<file path="config.mk">
export PLATFORM = asap7
export DESIGN_NAME = line_overlay_multi
export DESIGN_NICKNAME = d
export VERILOG_FILES = /design/src/rtl/line_overlay_multi.sv
export SDC_FILE = /design/constraint.sdc
export NUM_CORES = 2
export LEC_CHECK = 0
export ABC_AREA = 1
export BUFFER_PORTS_ARGS = -buffer_cell BUFx2_ASAP7_75t_R
export CAP_MARGIN = 10
export CORE_MARGIN = 1.5
export CORE_UTILIZATION = 40
export CORNER = TC
export CTS_BUF_LIST = BUFx4_ASAP7_75t_R BUFx8_ASAP7_75t_R
export DETAILED_ROUTE_END_ITERATION = 6
export GPL_TIMING_DRIVEN = 0
export SYNTH_ARGS = -nofsm -noshare
export SYNTH_HDL_FRONTEND = slang
export SYNTH_SLANG_ARGS = --single-unit
</file>
<file path="constraint.sdc">
# times in ps, capacitances in fF
create_clock -name iCLK -period 960 [get_ports iCLK]
set_input_delay 144 -clock iCLK [delete_from_list [all_inputs] [get_ports iCLK]]
set_output_delay 144 -clock iCLK [all_outputs]
set_load 10 [all_outputs]
</file>
<file path="src/rtl/line_overlay_multi.sv">
// Multi-segment Bresenham line overlay on the VGA raster. Each line's engine builds
// the x-span of the next row while the current row is scanned. Spans are double-buffered.
module line_overlay_multi #(
  parameter int          NUM_LINES = 2,
  parameter int          XW        = 11,
  parameter int          YW        = 10,
  parameter int          HTOTAL    = 1056,
  parameter int          VTOTAL    = 525,
  parameter logic [23:0] BG_COLOR  = 24'h5646EF
) (
  input  logic                 iCLK,
  input  logic                 iRST_n,
  input  logic [XW-1:0]        x_cnt,
  input  logic [YW-1:0]        y_cnt,
  input  logic                 x_period,
  input  logic                 y_period,
  input  logic                 cfg_we,
  input  logic [2:0]           cfg_sel,
  input  logic [XW-1:0]        cfg_x0,
  input  logic [XW-1:0]        cfg_x1,
  input  logic [YW-1:0]        cfg_y0,
  input  logic [YW-1:0]        cfg_y1,
  input  logic [23:0]          cfg_color,
  input  logic                 cfg_en,
  output logic [7:0]           red,
  output logic [7:0]           green,
  output logic [7:0]           blue,
  output logic                 curseur,
  output logic [NUM_LINES-1:0] hit_mask,
  output logic                 overrun,
  output logic                 frame_start
);
  localparam int CW  = (XW > YW) ? XW : YW;
  localparam int EW  = CW + 2;
  localparam int E2W = EW + 1;

  typedef enum logic [1:0] {S_IDLE, S_LOAD, S_WAIT, S_STEP} state_t;

  logic                 w_fb, w_x0, w_xlast;
  logic [YW-1:0]        w_r;
  logic [NUM_LINES-1:0] w_hit, w_ovr_v;
  logic [23:0]          w_lcol [NUM_LINES];
  logic [23:0]          w_col;

  assign w_fb        = (x_cnt == '0) && (y_cnt == YW'(VTOTAL - 1));
  assign w_x0        = (x_cnt == '0);
  assign w_xlast     = (x_cnt == XW'(HTOTAL - 1));
  assign w_r         = (y_cnt == YW'(VTOTAL - 1)) ? '0 : y_cnt + 1'b1;
  assign frame_start = w_fb;

  for (genvar g = 0; g < NUM_LINES; g++) begin : g_line
    logic [XW-1:0]        r_sx0, r_sx1;
    logic [YW-1:0]        r_sy0, r_sy1;
    logic [23:0]          r_scol;
    logic                 r_sen;
    logic [XW-1:0]        r_x0, r_x1, r_dx;
    logic [YW-1:0]        r_y0, r_y1, r_dy;
    logic                 r_sxn, r_en;
    logic [23:0]          r_col;
    logic signed [EW-1:0] r_err0, r_err;
    state_t               r_st, w_st_nxt;
    logic [XW-1:0]        r_cx, r_nlo, r_nhi, r_alo, r_ahi;
    logic [YW-1:0]        r_cy, r_tr;
    logic                 r_done, r_nv, r_av;
    logic                 w_swap, w_in, w_atend, w_xs, w_ys, w_stend, w_ovr, w_dec;
    logic [XW-1:0]        w_nx0, w_nx1, w_ndx, w_dcx, w_nx;
    logic [YW-1:0]        w_ny0, w_ny1, w_ndy, w_dcy, w_ny;
    logic signed [EW-1:0] w_dxe, w_dye, w_err_s;
    logic signed [E2W-1:0] w_e2;

    always_ff @(posedge iCLK or negedge iRST_n) begin
      if (!iRST_n) begin
        r_sx0 <= '0; r_sx1 <= '0; r_sy0 <= '0; r_sy1 <= '0; r_scol <= '0; r_sen <= 1'b0;
      end else if (cfg_we && cfg_sel == 3'(g)) begin
        r_sx0 <= cfg_x0; r_sx1 <= cfg_x1; r_sy0 <= cfg_y0; r_sy1 <= cfg_y1;
        r_scol <= cfg_color; r_sen <= cfg_en;
      end
    end

    // Normalise the staged segment so the engine always walks downward in y
    assign w_swap = r_sy0 > r_sy1;
    assign w_nx0  = w_swap ? r_sx1 : r_sx0;
    assign w_nx1  = w_swap ? r_sx0 : r_sx1;
    assign w_ny0  = w_swap ? r_sy1 : r_sy0;
    assign w_ny1  = w_swap ? r_sy0 : r_sy1;
    assign w_ndx  = (w_nx1 >= w_nx0) ? w_nx1 - w_nx0 : w_nx0 - w_nx1;
    assign w_ndy  = w_ny1 - w_ny0;

    // LOAD makes the row-0 decision itself, from the freshly loaded shadow
    assign w_dcx   = (r_st == S_LOAD) ? r_x0 : r_cx;
    assign w_dcy   = (r_st == S_LOAD) ? r_y0 : r_cy;
    assign w_dec   = (r_st == S_LOAD) || (r_st == S_WAIT && w_x0);
    assign w_in    = r_en && (w_r >= r_y0) && (w_r <= r_y1) && (w_dcy == w_r) &&
                     ((r_st == S_LOAD) || !r_done);
    assign w_atend = (w_dcx == r_x1) && (w_dcy == r_y1);

    assign w_dxe = $signed(EW'(r_dx));
    assign w_dye = $signed(EW'(r_dy));
    assign w_e2  = {r_err, 1'b0};
    assign w_xs  = (w_e2 >= -w_dye);
    assign w_ys  = (w_e2 <= w_dxe);
    assign w_nx  = w_xs ? (r_sxn ? r_cx - 1'b1 : r_cx + 1'b1) : r_cx;
    assign w_ny  = w_ys ? r_cy + 1'b1 : r_cy;
    assign w_stend = (w_nx == r_x1) && (w_ny == r_y1) && (w_ny == r_tr);

    always_comb begin
      w_err_s = r_err;
      if (w_xs) w_err_s = w_err_s - w_dye;
      if (w_ys) w_err_s = w_err_s + w_dxe;
    end

    always_comb begin
      w_st_nxt = r_st;
      w_ovr    = 1'b0;
      if (w_fb) w_st_nxt = S_LOAD;
      else begin
        case (r_st)
          S_LOAD: w_st_nxt = (w_in && !w_atend) ? S_STEP : S_WAIT;
          S_WAIT: if (w_dec && w_in && !w_atend) w_st_nxt = S_STEP;
          S_STEP: begin
            if (w_xlast) begin
              w_st_nxt = S_WAIT;
              w_ovr    = 1'b1;
            end else if (w_ny > r_tr || w_stend) w_st_nxt = S_WAIT;
          end
          default: ;
        endcase
      end
    end

    always_ff @(posedge iCLK or negedge iRST_n) begin
      if (!iRST_n) r_st <= S_IDLE;
      else         r_st <= w_st_nxt;
    end

    always_ff @(posedge iCLK or negedge iRST_n) begin
      if (!iRST_n) begin
        r_x0 <= '0; r_x1 <= '0; r_dx <= '0; r_y0 <= '0; r_y1 <= '0; r_dy <= '0;
        r_sxn <= 1'b0; r_en <= 1'b0; r_col <= '0; r_err0 <= '0; r_err <= '0;
        r_cx <= '0; r_cy <= '0; r_tr <= '0; r_done <= 1'b0;
        r_nv <= 1'b0; r_nlo <= '0; r_nhi <= '0; r_av <= 1'b0; r_alo <= '0; r_ahi <= '0;
      end else begin
        if (w_fb) begin
          r_x0 <= w_nx0; r_x1 <= w_nx1; r_y0 <= w_ny0; r_y1 <= w_ny1;
          r_dx <= w_ndx; r_dy <= w_ndy; r_sxn <= (w_nx1 < w_nx0);
          r_err0 <= $signed(EW'(w_ndx)) - $signed(EW'(w_ndy));
          r_col <= r_scol; r_en <= r_sen;
        end
        if (w_xlast) begin
          r_av <= r_nv; r_alo <= r_nlo; r_ahi <= r_nhi;
        end
        if (w_dec) begin
          r_cx <= w_dcx; r_cy <= w_dcy; r_tr <= w_r;
          r_nv <= w_in; r_nlo <= w_dcx; r_nhi <= w_dcx;
          if (r_st == S_LOAD) begin
            r_err  <= r_err0;
            r_done <= 1'b0;
          end
          if (w_in && w_atend) r_done <= 1'b1;
        end else if (r_st == S_STEP && !w_xlast) begin
          r_cx <= w_nx; r_cy <= w_ny; r_err <= w_err_s;
          if (w_ny == r_tr) begin
            if (w_nx < r_nlo) r_nlo <= w_nx;
            if (w_nx > r_nhi) r_nhi <= w_nx;
          end
          if (w_stend) r_done <= 1'b1;
        end
      end
    end

    assign w_hit[g]   = r_av && (x_cnt >= r_alo) && (x_cnt <= r_ahi);
    assign w_lcol[g]  = r_col;
    assign w_ovr_v[g] = w_ovr;
  end

  always_comb begin
    w_col = BG_COLOR;
    for (int i = NUM_LINES - 1; i >= 0; i--) if (w_hit[i]) w_col = w_lcol[i];
  end

  logic [23:0]          r_rgb;
  logic [NUM_LINES-1:0] r_hit;
  logic                 r_cur, r_ovr;

  always_ff @(posedge iCLK or negedge iRST_n) begin
    if (!iRST_n) begin
      r_rgb <= '0; r_hit <= '0; r_cur <= 1'b0; r_ovr <= 1'b0;
    end else begin
      r_rgb <= (x_period && y_period) ? w_col : 24'h0;
      r_hit <= w_hit;
      r_cur <= |w_hit;
      if (|w_ovr_v) r_ovr <= 1'b1;
    end
  end

  assign red      = r_rgb[23:16];
  assign green    = r_rgb[15:8];
  assign blue     = r_rgb[7:0];
  assign hit_mask = r_hit;
  assign curseur  = r_cur;
  assign overrun  = r_ovr;
endmodule

</file>
; Yosys cells after proc, flatten, opt, wreduce, memory -nomap -nowiden
; Cells that the tools add are included.
[classes]
add_sub_neg = 21
n_mul = 0
n_div = 0
n_lt_le_gt_ge = 24
n_eq_ne = 29
shifts = 0
n_mux = 85
bitwise_logic = 0
reduce_logical = 71
[ops]
columns = operator, n
row1 = 11-bit 2-to-1 mux, 32
row2 = 10-bit 2-to-1 mux, 13
row3 = 13-bit 2-to-1 mux, 10
row4 = 10-bit == test, 8
row5 = 24-bit 2-to-1 mux, 3
row6 = 11-bit == test, 4
row7 = 11-bit greater-or-equal comparator, 4
row8 = 11-bit less-than comparator, 4
row9 = 11-bit subtractor, 4
row10 = 10-bit greater-than comparator, 4
row11 = 1-bit logical AND, 34
row12 = 10-bit by 1-bit adder with 10-bit output (second input constant), 3
row13 = 14-bit greater-or-equal comparator, 2
row14 = 14-bit by 12-bit <= comparator with 1-bit output, 2
row15 = 10-bit negation with 14-bit output, 2
row16 = 13-bit by 12-bit adder with 13-bit output, 2
row17 = 13-bit by 11-bit subtractor with 13-bit output, 2
row18 = 3-bit AND reduction, 8
row19 = 11-bit by 10-bit subtractor with 12-bit output, 2
row20 = 11-bit by 1-bit adder with 11-bit output (second input constant), 2
row21 = 11-bit greater-than comparator, 2
row22 = 11-bit <= comparator, 2
row23 = 11-bit by 1-bit subtractor with 11-bit output (second input constant), 2
row24 = 10-bit greater-or-equal comparator, 2
row25 = 22 further kinds, 77
[word_totals]
regBits = 552
latchBits = 0
mem_bits_rw = 0
mem_bits_ro = 0
in_bits = 96
elab_cells = 290
memories = 0

; Depth between registers and ports, before layout
[depth]
word_depth = 12
ltp_mapped = 29
mapped_depth_nobuf = 27

; Worst setup path before layout
; No wires, ideal clock.
[synth_path]
kind = flip-flop to flip-flop
startpoint = reg g_line[0].r_sy1[6]
endpoint = reg g_line[0].r_err0[10]
setup_ps = 23.6
t_arrival_ps = 667.5
setup_slack_ps = 268.9
stages_incl_launch_ff = 26
n_path_buf = 3
cell_sequence = DFFASRHQNx1 > XOR2x2 > NOR2x1 > NAND2x1 > NOR3x1 > INVx1 > OAI21x1 > BUFx3 > BUFx3 > NAND2x1 > NAND2x1 > NAND2x1 > OAI21x1 > AOI21x1 > NAND2x1 > AOI21x1 > BUFx3 > AND3x1 > NOR2x1 > FAx1 > MAJx2 > AOI21x1 > OAI21x1 > AND2x2 > OAI21x1 > AOI21x1
[synth_between]
elab_chain_len = 5
[synth_rtl]
columns = item, line_no
row1 = from (decl), 53  ; logic [YW-1:0] r_sy0, r_sy1;
row2 = from (signal assigned), 75  ; r_sx0 <= cfg_x0; r_sx1 <= cfg_x1; r_sy0 <= cfg_y0; r_sy1 <= cfg_y1;
row3 = 10-bit greater-than comparator, 81  ; assign w_swap = r_sy0 > r_sy1;
row4 = "11-bit 2-to-1 mux, on equally long branches", "82, 83"
row5 = 11-bit subtractor or 11-bit greater-or-equal comparator (tied branches), 86  ; assign w_ndx = (w_nx1 >= w_nx0) ? w_nx1 - w_nx0 : w_nx0 - w_nx1;
row6 = 11-bit 2-to-1 mux, 86
row7 = 11-bit by 10-bit subtractor with 12-bit output (*), 146  ; r_err0 <= $signed(EW'(w_ndx)) - $signed(EW'(w_ndy));
row8 = to (signal assigned), 146
row9 = to (decl), 60  ; logic signed [EW-1:0] r_err0, r_err;
; Every way passes the cells marked *; elsewhere a longest branch is shown, timed or not.
; A chain may end at the register's enable or synchronous reset.

; Worst setup path after layout
[layout_path]
startpoint = reg g_line[0].r_sy0[8]
endpoint = reg g_line[0].r_err0[10]
[layout_between]
elab_chain_len = 5
[layout_rtl]
columns = item, line_no
row1 = from (decl), 53
row2 = from (signal assigned), 75
row3 = 10-bit greater-than comparator, 81
row4 = "11-bit 2-to-1 mux, on equally long branches", "82, 83"
row5 = 11-bit subtractor or 11-bit greater-or-equal comparator (tied branches), 86
row6 = 11-bit 2-to-1 mux, 86
row7 = 11-bit by 10-bit subtractor with 12-bit output (*), 146
; Marked as above.

==> run metrics <==
sequential area share after synthesis=between 30% and 40%; crit path from=g_line[0].r_sy0[8]; WP data arrival=between 800 and 900 ps; Post-CTS Hold Fix Bufs=0; via count=48,081; setup TNS=0 ps; Final ANT Viol Nets=0; Tcrit/Tclk final=slightly above 80%; Req. time, crit path=a little over 1000 ps; minimum clock period=787 ps; Worst Tran Pin Value=~240 ps; critical path launch point type=register; Post-Syn Area=approximately 640 um2; Clock Tree Buf Depth=3; worst hold start=g_line[1].r_done; CORE AREA=1590 um2; port bufs=~120; RSZ-0062 raised after global routing=false; Critical R2R Launch=g_line[0].r_sy0[8]; Routed wire per std cell=approximately 2.8 um; Reg area=around 210 um2; Nets=6,068; Max-slew headroom=roughly a quarter; final setup vio count=0; leading area contributor after synthesis=DFFASRHQNx1; worst skew pair latency=about 100 ps; area grow syn2layout=10.3%; first-pass GRT wire length=between 20,000 and 30,000 um; Synth top area share=32.6%; leak pwr=around 540 nW; Die Footprint=approximately 1800 um2; Pins Over Slew Limit=0; Mapped Cells=around 5,200; Setup CP Type=register to register; Top Ports=roughly 130; share of layout cells above drive strength 1=between 10% and 20%; commonest non-fill, non-tap cell in the layout=INVx1; CTS sink count=550; hpwl dp=about 14,000 um; vias in the first global route=about 41,000; #FFs+latches synth=550; Cell variety after synth=45; Max Cap Violations=0; routed vias/inst=around 7.5; Fillers=8,460; final setup skew=just over 7 ps; largest fanout on the critical path=10; clock-pin slew on the worst setup and hold paths=between 15 and 20 ps; post-CTS sizing=0; Final GP Congestion=around 0.64; Multi-input gate area=roughly 380 um2; outcome=finished clean; CTS tree=done; post-route core utilization=about 44%; fmax=1270 MHz; top cells by area, synth=DFFASRHQNx1, NOR2x1, AO21x1; Hold WS=~58 ps; Post-CTS Repair Setup Buffers=0; Power Density=~6300 nW/um2; initial core utilization=40.3%; Syn Area/Cell=about 0.12 um2; YS warnings=1; row count=147; Max H-tree Level=3; total CTS buffers=73; ant diodes=0; root buffer cell=BUFx8; GRT Overall Usage=between 10% and 20%; VDD IR-drop max=2.54 mV; critical path endpoint category=register; worst min path class=register to register; most frequent cells in the layout=INVx1, NOR2x1, AO21x1; final cell count without fillers=approximately 6,400; # DRC=0; GRT Residual Overflow=0; Pre-Repair DR Iteration Count=4; die width=about 43 um; DP Cell Count=between 6,000 and 7,000; DRT iter0 DRCs=between 900 and 1,000; total power=4.45 mW; Final Hold Vio Count=0; largest net degree at the start of global routing=87; Die H=between 40 and 50 um; final wirelength=roughly 18,000 um
## stage by stage
stage / area [um2] / setup slack [ps]
2_1_floorplan: 663 / 269
3_3_place_gp: 682 / -337
3_5_place_dp: 686 / 180
4_1_cts: 705 / 180
5_1_grt: 705 / 138
6_report: 705 / 173
## final cells by class
cell class	instances	share of cell area, %
sequential	550	29.6
buffer	229	2.45
timing repair buffer	123	1.65
tie	550	3.41
tap	368	1.52
clock buffer	109	2.49
inverter	750	4.66
multi-input combinational	3677	54.0
clock inverter	21	0.300
## layer usage
| metal | vias up | wire length, um | global-route usage, % |
|---|---|---|---|
| M2 | 27362 | 6830 | 26.6 |
| M7 | - | 4 | 0 |
| M5 | 4 | 361 | 1.86 |
| M3 | 2662 | 8800 | 23.3 |
| M1 | 17802 | - | - |
| M4 | 249 | 1680 | 2.79 |
| M6 | 2 | 1 | 0 |
## path summary, 6_finish.rpt
check | slack (ps) | to | depth (start not counted)
max | 173 | g_line[0].r_err0[10] | 23
min | 58 | g_line[1].r_done | 1
max reg2reg | 173 | g_line[0].r_err0[10] | 23
min reg2reg | 58 | g_line[1].r_done | 1
max in group asynchronous | 633 | g_line[0].r_col[12] | 4
min in group asynchronous | 78 | g_line[0].r_nhi[3] | 2
## critical path: stages, from the launching register on
cell and delay (ps):
DFFASRHQNx1 76, XOR2x2 54, NOR2x1 25, NAND2x1 37, NOR3x1 26, INVx1 17
OAI21x1 14, BUFx3 31, BUFx2 43, OAI21x1 39, NOR2x1 31, AOI21x1 26
OAI21x1 17, AOI21x1 36, BUFx3 45, AND3x1 42, NOR2x1 26, FAx1 40
MAJx2 38, AOI21x1 16, OAI21x1 26, AND2x2 27, OAI21x1 11, AOI21x1 12
## flip-flops by register name (all words and copies together), names as in the netlist, 24 cells and up
name and cells:
g_line.r_col 48, r_rgb 24, g_line.r_err0 24, g_line.r_err 26, g_line.r_scol 48
## report_power, final
part	internal, mW	leakage, nW	switching [mW]
Sequential	0.672	103	0.0832
Clock	0.356	25.5	0.275
Combinational	1.21	408	1.86
## cells by family (layout without fill, tap and decap cells)
kind of cell | count (synthesis) | count (layout) | synth area share [%]
AND/OR/NAND/NOR | 1849 | 1849 | 26.5
buffers and inverters | 979 | 1232 | 7.85
AO/OA/AOI/OAI | 1513 | 1513 | 25.1
XOR/XNOR | 278 | 278 | 6.98
flip-flops | 550 | 550 | 32.6
adder cells (fa/ha/maj) | 37 | 37 | 0.965
other | 1 | 550 | 0.00684
## Yosys cell counts (all sizes together)
cell type / count
BUF: 229
XNOR2: 70
AOI21: 273
AO221: 30
NOR2: 677
OA22: 11
AO32: 9
FA: 18
OA21: 123
MAJ: 19
AO22: 17
OA221: 2
DFFASRHQN: 550
OAI21: 295
AOI221: 5
OR3: 48
NOR3: 24
AOI22: 37
INV: 750
OAI22: 21
AND3: 215
AND2: 147
OA211: 20
AND4: 12
OR4: 24
XOR2: 208
TIEHI: 1
OR5: 5
NAND2: 623
NAND3: 45
AO21: 654
AND5: 13
AOI211: 16
OR2: 16
Note: power is estimated with default switching activity, not from simulation.
